[src/rtl/uart_pkg.sv]
// Shared UART definitions used by the receive and transmit halves.
package uart_pkg;

  localparam int unsigned UART_DATA_BITS  = 8;
  localparam int unsigned UART_OVERSAMPLE = 16;

  typedef enum logic [1:0] {
    IDLE,
    START,
    DATA,
    STOP
  } uart_rx_state_t;

endpackage

[src/rtl/uart_sync.sv]
// Multi-flop synchronizer for an asynchronous level; resets to 1 (idle-high lines).
module uart_sync #(
  parameter int unsigned SYNC_STAGES = 2
) (
  input  logic clk_50mhz,
  input  logic rst_n,
  input  logic async_in,
  output logic sync_out
);

  logic [SYNC_STAGES-1:0] sync_q;

  always_ff @(posedge clk_50mhz or negedge rst_n) begin
    if (!rst_n) begin
      sync_q <= '1;
    end else begin
      sync_q <= {sync_q[SYNC_STAGES-2:0], async_in};
    end
  end

  assign sync_out = sync_q[SYNC_STAGES-1];

endmodule

[src/rtl/uart_rx.sv]
// 8-N-1 UART receiver: oversampled mid-bit sampling, valid/ready byte output,
// framing and overrun error pulses.
module uart_rx
  import uart_pkg::*;
#(
  parameter int unsigned DATA_BITS   = UART_DATA_BITS,
  parameter int unsigned OVERSAMPLE  = UART_OVERSAMPLE,
  parameter int unsigned SYNC_STAGES = 2
) (
  input  logic                 clk_50mhz,
  input  logic                 rst_n,
  input  logic                 rx_sample_tick,
  input  logic                 rxd,
  output logic [DATA_BITS-1:0] rx_data,
  output logic                 rx_valid,
  input  logic                 rx_ready,
  output logic                 frame_err,
  output logic                 overrun_err,
  output logic                 rx_busy
);

  localparam int unsigned CntW = $clog2(OVERSAMPLE);
  localparam int unsigned BitW = $clog2(DATA_BITS + 1);

  localparam logic [CntW-1:0] CntLast = CntW'(OVERSAMPLE - 1);
  localparam logic [CntW-1:0] CntHalf = CntW'(OVERSAMPLE / 2 - 1);
  localparam logic [BitW-1:0] BitLast = BitW'(DATA_BITS - 1);

  logic                 rxd_s;
  uart_rx_state_t       state_q;
  logic                 armed_q;
  logic [CntW-1:0]      cnt_q;
  logic [BitW-1:0]      bit_idx_q;
  logic [DATA_BITS-1:0] shift_q;

  uart_sync #(
    .SYNC_STAGES(SYNC_STAGES)
  ) u_rxd_sync (
    .clk_50mhz(clk_50mhz),
    .rst_n    (rst_n),
    .async_in (rxd),
    .sync_out (rxd_s)
  );

  always_ff @(posedge clk_50mhz or negedge rst_n) begin
    if (!rst_n) begin
      state_q     <= IDLE;
      armed_q     <= 1'b0;
      cnt_q       <= '0;
      bit_idx_q   <= '0;
      shift_q     <= '0;
      rx_data     <= '0;
      rx_valid    <= 1'b0;
      frame_err   <= 1'b0;
      overrun_err <= 1'b0;
      rx_busy     <= 1'b0;
    end else begin
      frame_err   <= 1'b0;
      overrun_err <= 1'b0;
      if (rx_valid && rx_ready) begin
        rx_valid <= 1'b0;
      end
      if (rx_sample_tick) begin
        unique case (state_q)
          IDLE: begin
            // A falling edge only counts once the line has been seen high.
            if (!armed_q) begin
              armed_q <= rxd_s;
            end else if (!rxd_s) begin
              cnt_q   <= '0;
              state_q <= START;
              rx_busy <= 1'b1;
            end
          end
          START: begin
            if (cnt_q == CntHalf) begin
              cnt_q     <= '0;
              bit_idx_q <= '0;
              if (rxd_s) begin
                state_q <= IDLE;
                rx_busy <= 1'b0;
              end else begin
                state_q <= DATA;
              end
            end else begin
              cnt_q <= cnt_q + 1'b1;
            end
          end
          DATA: begin
            cnt_q <= (cnt_q == CntLast) ? '0 : cnt_q + 1'b1;
            if (cnt_q == CntLast) begin
              shift_q <= {rxd_s, shift_q[DATA_BITS-1:1]};
              if (bit_idx_q == BitLast) begin
                bit_idx_q <= '0;
                state_q   <= STOP;
              end else begin
                bit_idx_q <= bit_idx_q + 1'b1;
              end
            end
          end
          STOP: begin
            cnt_q <= (cnt_q == CntLast) ? '0 : cnt_q + 1'b1;
            if (cnt_q == CntLast) begin
              state_q <= IDLE;
              rx_busy <= 1'b0;
              // A low stop bit leaves us unarmed so a held break reports once.
              armed_q <= rxd_s;
              if (!rxd_s) begin
                frame_err <= 1'b1;
              end else if (!rx_valid || rx_ready) begin
                rx_data  <= shift_q;
                rx_valid <= 1'b1;
              end else begin
                overrun_err <= 1'b1;
              end
            end
          end
          default: begin
            state_q <= IDLE;
            rx_busy <= 1'b0;
          end
        endcase
      end
    end
  end

endmodule

[config.mk]
export PLATFORM = asap7
export DESIGN_NAME = uart_rx
export DESIGN_NICKNAME = d
export VERILOG_FILES = /design/src/rtl/uart_pkg.sv /design/src/rtl/uart_sync.sv /design/src/rtl/uart_rx.sv
export SDC_FILE = /design/constraint.sdc
export NUM_CORES = 1
export LEC_CHECK = 0
export BUFFER_PORTS_ARGS = -buffer_cell BUFx3_ASAP7_75t_R
export CAP_MARGIN = 20
export CORE_MARGIN = 1.2
export CORE_UTILIZATION = 50
export CORNER = TC
export CTS_CLUSTER_DIAMETER = 20
export DETAILED_ROUTE_END_ITERATION = 7
export MAX_ROUTING_LAYER = M5
export PLACE_DENSITY_LB_ADDON = 0.1
export SLEW_MARGIN = 20
export SYNTH_ARGS = -nofsm -noshare
export SYNTH_HDL_FRONTEND = slang
export SYNTH_SLANG_ARGS = --single-unit
[constraint.sdc]
# times in ps, capacitances in fF
create_clock -name clk_50mhz -period 550 [get_ports clk_50mhz]
set_input_delay 27.5 -clock clk_50mhz [delete_from_list [all_inputs] [get_ports clk_50mhz]]
set_output_delay 27.5 -clock clk_50mhz [all_outputs]
set_load 3 [all_outputs]
==> results of run 1 <==
## power groups by stage
stage | logic (mW) | registers [mW] | clock network, mW
3_3_place_gp | 0.0932 | 0.124 | 0
3_5_place_dp | 0.0947 | 0.125 | 0
2_1_floorplan | 0.0884 | 0.114 | 0
4_1_cts | 0.0960 | 0.123 | 0.0501
5_1_grt | 0.101 | 0.125 | 0.0525
6_report | 0.0959 | 0.123 | 0.0497
## flip-flops by register name, summed over array words and instances, names as in the netlist
register,cells
overrun_err,1
cnt_q,4
rx_data,8
shift_q,8
state_q,2
rx_busy,1
armed_q,1
frame_err,1
rx_valid,1
bit_idx_q,4
u_rxd_sync.sync_q,2
## through the flow
stage          power [mW]  hold slack, ps  worst slack (ps)  utilization
2_1_floorplan       0.203           0.832               280            -
3_3_place_gp        0.217            31.7               218        0.588
3_5_place_dp        0.220            31.6               211        0.588
4_1_cts             0.269           0.144               210        0.614
5_1_grt             0.279            1.57               203        0.615
6_report            0.269            5.50               208        0.615
## path summary, 6_finish.rpt
path	cells after the start	endpoint	slack, ps	start
max	4	bit_idx_q[2]	208	cnt_q[0]
min reg2reg	1	u_rxd_sync.sync_q[1]	48	u_rxd_sync.sync_q[0]
max in group asynchronous	3	u_rxd_sync.sync_q[1]	483	rst_n
min	3	u_rxd_sync.sync_q[0]	6	rxd
max reg2reg	4	bit_idx_q[2]	208	cnt_q[0]
min in group asynchronous	3	cnt_q[2]	15	rst_n
## what timing repair did
| action | CTS | global route |
|---|---|---|
| gates resized for setup | 0 | 0 |
| hold endpoints to repair | 36 | 12 |
| hold buffers | 5 | 1 |
## worst max-delay path, cell delays in order, from the launching register on
cell and delay (ps):
DFFASRHQNx1 88, OR4x2 59, OR4x1 108, AO21x1 49
AOI22x1 16
## routing by layer
layer | global-route usage | up-vias
M1 | - | 611
M2 | 0.132 | 866
M3 | 0.116 | 99
M4 | 0.0205 | 18
M5 | 0.0228 | 0
M6 | - | 0
M7 | - | -
## cell families (layout without fill, tap and decap cells)
| family | Yosys count | after routing |
|---|---|---|
| XOR/XNOR | 1 | 1 |
| flip-flops | 33 | 33 |
| other | 1 | 33 |
| buffers and inverters | 43 | 64 |
| AND/OR/NAND/NOR | 51 | 51 |
| AO/OA/AOI/OAI | 38 | 38 |
## cell usage after synthesis, drive strengths merged
cell type   n  share of area
AOI22       3          0.018
OA31        1         0.0090
XOR2        1         0.0066
OR4         5          0.022
AND4        1         0.0042
BUF         9          0.046
OA21       16          0.067
AOI21       3          0.014
TIEHI       1         0.0018
AO21        7          0.025
OAI21       5          0.024
AND3        3          0.011
DFFASRHQN  33           0.52
INV        34          0.061
OR2         1         0.0036
NAND2      23          0.083
OR3         6          0.022
OR5         4          0.019
OA211       1         0.0048
AND5        2         0.0096
AO22        2          0.011
NOR2        4          0.014
AND2        2         0.0072
## cell type report
type	instances	area, um^2
Fill cell	254	17.9
Inverter	34	1.49
Timing Repair Buffer	22	1.84
Multi-Input combinational cell	90	9.13
Sequential cell	33	12.5
Tap cell	50	1.46
Tie cell	33	1.44
Clock buffer	8	0.846
## cell usage in the layout (no fill, tap or decap), drive strengths merged, types with 3 or more instances in the layout
master / Yosys / final
TIEHI: 1 / 33
OR5: 4 / 4
AOI21: 3 / 3
DFFASRHQN: 33 / 33
AND3: 3 / 3
OR3: 6 / 6
AO21: 7 / 7
OAI21: 5 / 5
NOR2: 4 / 4
AOI22: 3 / 3
OR4: 5 / 5
OA21: 16 / 16
INV: 34 / 34
NAND2: 23 / 23
BUF: 9 / 30
==> metrics.md, run 1 <==
| Metric | Value |
|---|---|
| Post-Route WL | 390 um |
| Vias in the first global route | 1,495 |
| Area Overhead vs Synth | 18.3% |
| Fin Clk Skew | 4.22 ps |
| Layout cell share with drive strength beyond 1 | 0.245 |
| Clock sinks | 33 |
| Final period util | 0.621 |
| Psw | just under 100 uW |
| M4 wire len | 32 um |
| Worst hold path type | primary input to register |
| DRT M2 WL | 150 um |
| Max IR drop VDD | 0.00184 V |
| Clock transition at the registers of the reported paths | 30 ps |
| Dpl cells | 256 |
| Placed wire-length estimate | 276 um |
| Synth unique cells | 27 |
| Final instance area | 28.7 um^2 |
| First-pass GRT wire length | 686 um |
| Skew-Pair Late Insertion Delay | 50 ps |
| RSZ-0062 raised after global routing | no |
| WL/cell | 1.44 um |
| # H-tree levels | 2 |
| Pwr dens | 9360 nW/um^2 |
| Compound-Gate Fraction of Synth Area | 0.174 |
| Synth warn | 1 |
| Die area | 87.7 um^2 |
| Syn_area_per_cell | roughly 0.15 um^2 |
| XOR/XNOR Fraction of Synth Area | 0.00661 |
| Slew HR | 0.405 |
| Vias/cell | 5.90 |
| Rows | 25 |
| Area fraction in and, or, nand and nor cells after synthesis | 0.196 |
| Setup crit start kind | register |
| Final min period | 342 ps |
| Total gr overflow | 0 |
| Die width | 9.37 um |
| Clk pwr share | 0.185 |
| Max Freq | 2930 MHz |
| Total vias in the final route | 1,594 |
| Final ANT Viol Nets | 0 |
| ANT cells | 0 |
| Initial Util | 0.520 |
| Gr usage total | 0.0777 |
| Adder-Cell Fraction of Synth Area | 0 |
| CP Max Fanout | 22 |
| TritonRoute pass-1 iters | 2 |
| Setup Buffers After CTS | 0 |
| CTS max path bufs | 2 |
| Seq/Total Area, Yosys | 0.515 |
| WP data arrival | 373 ps |
| Core Box Area | around 47 um^2 |
| Placed Area | approximately 27 um^2 |
| Yosys reg bits | 33 |
| Setup TNS | 0 ps |
| Max-cap violations | 0 |
| Crit Path Class | register to register |
| IO Count | 17 |
| Pin count of the biggest net entering global routing | 34 |
| Fin. max-slew vios | 0 |
| Final hold vios | 0 |
| Tightest Pin Transition | around 190 ps |
| Max layer used | M5 |
| Cells after Synth | 167 |
| Status | completed |
| Netlist Area Pre-Place | ~24 um^2 |
| Main combinational cell family by area after synthesis | simple AND/OR/NAND/NOR gates |
| Routability cong. | 0.563 |
| Setup violators final | 0 |
| Sequential share of power | 0.458 |
| Sw frac | 0.364 |
| Nets | 224 |
| Port Buffers | 16 |
| M3 Wirelength | about 190 um |
| DRC Markers | 0 |
| Drt initial violations | 37 |
| CTS buffer count | 5 |
| Internal Pwr Total | between 150 and 200 uW |
| Height of the chip | approximately 9.4 um |
| Req. time, crit path | about 580 ps |
| Leak | 18.3 nW |
| Clock root cell | BUFx2 |
| Combinational share of power | 0.357 |
| Fin cells | 270 |
| Crit. End Element | register |
| CTS tree | done |
No activity file was read; power rests on OpenSTA's default activity.
==> run 2, diff against run 1 <==
==> constraint.sdc (replaced) <==
# times in ps, capacitances in fF
create_clock -name clk_50mhz -period 340 [get_ports clk_50mhz]
set_input_delay 17 -clock clk_50mhz [delete_from_list [all_inputs] [get_ports clk_50mhz]]
set_output_delay 17 -clock clk_50mhz [all_outputs]
set_load 3 [all_outputs]
==> metrics.md, run 2 (synthesized netlist as in run 1, its figures left out) <==
| Metric | Value |
|---|---|
| Status | completed |
| Post-Route WL | 386 um (-1.0%) |
| Max IR drop VDD | 0.00270 V (+47%) |
| Die width | 9.37 um (unchanged) |
| Nets | 232 (+3.6%) |
| Setup Buffers After CTS | 0 (unchanged) |
| Hold worst-path end | u_rxd_sync.sync_q[0] |
| CTS tree | done |
| Height of the chip | 9.37 um (unchanged) |
| Fill count | 255 (+0.39%) |
| Drt initial violations | 64 (+73%) |
| M4 wire len | 34 um (+6.3%) |
| Slew HR | 0.584 (+0.179) |
| Vias/cell | 5.80 (-1.7%) |
| Gr usage total | 0.0769 (-0.000798) |
| WL/cell | 1.39 um (-3.9%) |
| Fin. max-slew vios | 0 (unchanged) |
| Final period util | 0.852 (+0.230) |
| Reg-to-Reg Start | cnt_q[0] |
| Tightest Pin Transition | 133 ps (-57.1 ps) |
| Clock transition at the registers of the reported paths | 32 ps (+2 ps) |
| TritonRoute pass-1 iters | 3 (+1) |
| Combinational share of power | 0.357 (about the same) |
| Crit. End Element | register |
| Port Buffers | 16 (unchanged) |
| Vias in the first global route | 1,552 (+3.8%) |
| Initial Util | 0.520 (unchanged) |
| Skew-Pair Late Insertion Delay | 52 ps (+2 ps) |
| Total vias in the final route | 1,613 (+1.2%) |
| Most frequent cells in the layout | INVx1, DFFASRHQNx1, TIEHIx1 |
| Slowest stage delay, CP | 88 ps (-20 ps) |
| CTS max path bufs | 2 (unchanged) |
| Setup violators final | 0 (unchanged) |
| Pwr dens | 14,900 nW/um^2 (+59%) |
| Clock sinks | 33 (unchanged) |
| Final hold vios | 0 (unchanged) |
| Sequential share of power | 0.456 (-0.002) |
| Routability cong. | 0.559 (-0.75%) |
| Setup crit start kind | register |
| Hold depth | 4 (+1) |
| IO Count | 17 (unchanged) |
| Total Power | 437 uW (+63%) |
| WP data arrival | 322 ps (-51 ps) |
| M3 Wirelength | 189 um (-2.1%) |
| Req. time, crit path | 373 ps (-209 ps) |
| Final min period | 290 ps (-52.1 ps) |
| ANT cells | 0 (unchanged) |
| DRT M2 WL | 150 um (unchanged) |
| First-pass GRT wire length | 662 um (-3.5%) |
| R2R Setup Slk | 50 ps (-158 ps) |
| # H-tree levels | 2 (unchanged) |
| Layout cell share with drive strength beyond 1 | 0.272 (+0.0265) |
| RSZ-0062 raised after global routing | no |
| Rows | 25 (unchanged) |
| Buffers & Inverters on Critical Path | 1 (+1) |
| CP Max Fanout | 22 (unchanged) |
| CTS buffer count | 5 (unchanged) |
| CP Depth | 5 (+1) |
| Worst hold path type | primary input to register |
| Sw frac | 0.368 (+0.00457) |
| Die area | 87.7 um^2 (unchanged) |
| Fin Clk Skew | 4.98 ps (+0.768 ps) |
| Final ANT Viol Nets | 0 (unchanged) |
| Core Box Area | 46.7 um^2 (unchanged) |
| Pin count of the biggest net entering global routing | 32 (-5.9%) |
| Psw | 161 uW (+65%) |
| Placed wire-length estimate | 269 um (-2.8%) |
| HP Start | rxd |
| Internal Pwr Total | 276 uW (+62%) |
| Max-cap violations | 0 (unchanged) |
| Area Overhead vs Synth | 21.1% |
| Max Freq | 3450 MHz (+18%) |
| Total gr overflow | 0 (unchanged) |
| Cells along the critical path | OR4x2, OR4x1, BUFx6f, AO21x1, AOI22x1 |
| Commonest non-fill, non-tap cell in the layout | INVx1 |
| Crit Path Class | register to register |
| Clk pwr share | 0.187 (+0.002) |
| Reg2Reg Depth | 5 (+1) |
| Setup TNS | 0 ps (unchanged) |
| DRC Markers | 0 (unchanged) |
| Reg-to-reg endpoint | bit_idx_q[2] |
| Clock root cell | BUFx2 |
| Leak | 19.3 nW (+5.9%) |
| Largest delay share family, worst path | simple AND/OR/NAND/NOR gates |
| Largest registers | rx_data: 8 flops, shift_q: 8 flops |
| Cell at the slowest stage of the critical path | DFFASRHQNx1 |
run 2: cell count changes in the layout (fill, tap and decap cells not counted):
cell	delta
BUFx6f	+1
BUFx3	+1
INVx4	+1
BUFx2	+5
run 2: worst min-delay path, stage by stage:
cell and delay, ps:
BUFx2 15, BUFx2 17, BUFx3 16, BUFx2 17
run 2: per-stage QoR:
stage / cell area [um^2] / worst slack [ps] / utilization / std cells / hold slack (ps)
after floorplan: 25.7 / 69.8 / - / 199 / -9.67
after global placement: 27.7 / 57.8 / 0.593 / 258 / 21.3
after detailed placement: 27.7 / 54.5 / 0.593 / 258 / 21.1
after CTS: 29.3 / 55.4 / 0.628 / 277 / 2.54
after global routing: 29.4 / 46.6 / 0.630 / 278 / 5.05
final: 29.4 / 50.5 / 0.630 / 278 / 9.60
run 2: per-layer routing:
| layer | global-route usage | part of all wire | up-vias |
|---|---|---|---|
| M2 | 0.130 | 0.39 | 884 |
| M3 | 0.115 | 0.49 | 89 |
| M6 | - | 0 | 0 |
| M7 | - | 0 | - |
| M1 | - | - | 627 |
| M5 | 0.0209 | 0.028 | 0 |
| M4 | 0.0228 | 0.088 | 13 |
run 2: how the worst max path moves through the flow:
stage	from	endpoint	slack, ps
3_3_place_gp	cnt_q[0]	bit_idx_q[1]	58
3_5_place_dp	cnt_q[0]	bit_idx_q[1]	55
5_1_grt	cnt_q[0]	bit_idx_q[2]	47
6_report	cnt_q[0]	bit_idx_q[2]	50
2_1_floorplan	cnt_q[0]	rx_data[0]	70
4_1_cts	cnt_q[0]	bit_idx_q[1]	55
run 2: cell type report:
class | instances | area (um^2) | share of cell area
Multi-Input combinational cell | 90 | 9.13 | 0.311
Clock buffer | 7 | 0.773 | 0.0263
Timing Repair Buffer | 30 | 2.51 | 0.0853
Tie cell | 33 | 1.44 | 0.0491
Inverter | 34 | 1.49 | 0.0506
Clock inverter | 1 | 0.0875 | 0.00298
Sequential cell | 33 | 12.5 | 0.426
Tap cell | 50 | 1.46 | 0.0496
run 2: what timing repair did:
| action | 4_1_cts | 5_1_grt |
|---|---|---|
| endpoints found under the setup margin | 0 | 0 |
| endpoints found under the hold margin | 39 | 1 |
| hold buffers | 11 | 1 |
| gates resized for setup | 0 | 0 |
run 2: power groups by stage:
stage | logic (mW) | registers [mW] | clock network, mW
after floorplan | 0.143 | 0.185 | 0
after global placement | 0.151 | 0.201 | 0
after detailed placement | 0.153 | 0.202 | 0
after CTS | 0.156 | 0.199 | 0.0825
after global routing | 0.164 | 0.202 | 0.0863
final | 0.156 | 0.199 | 0.0818
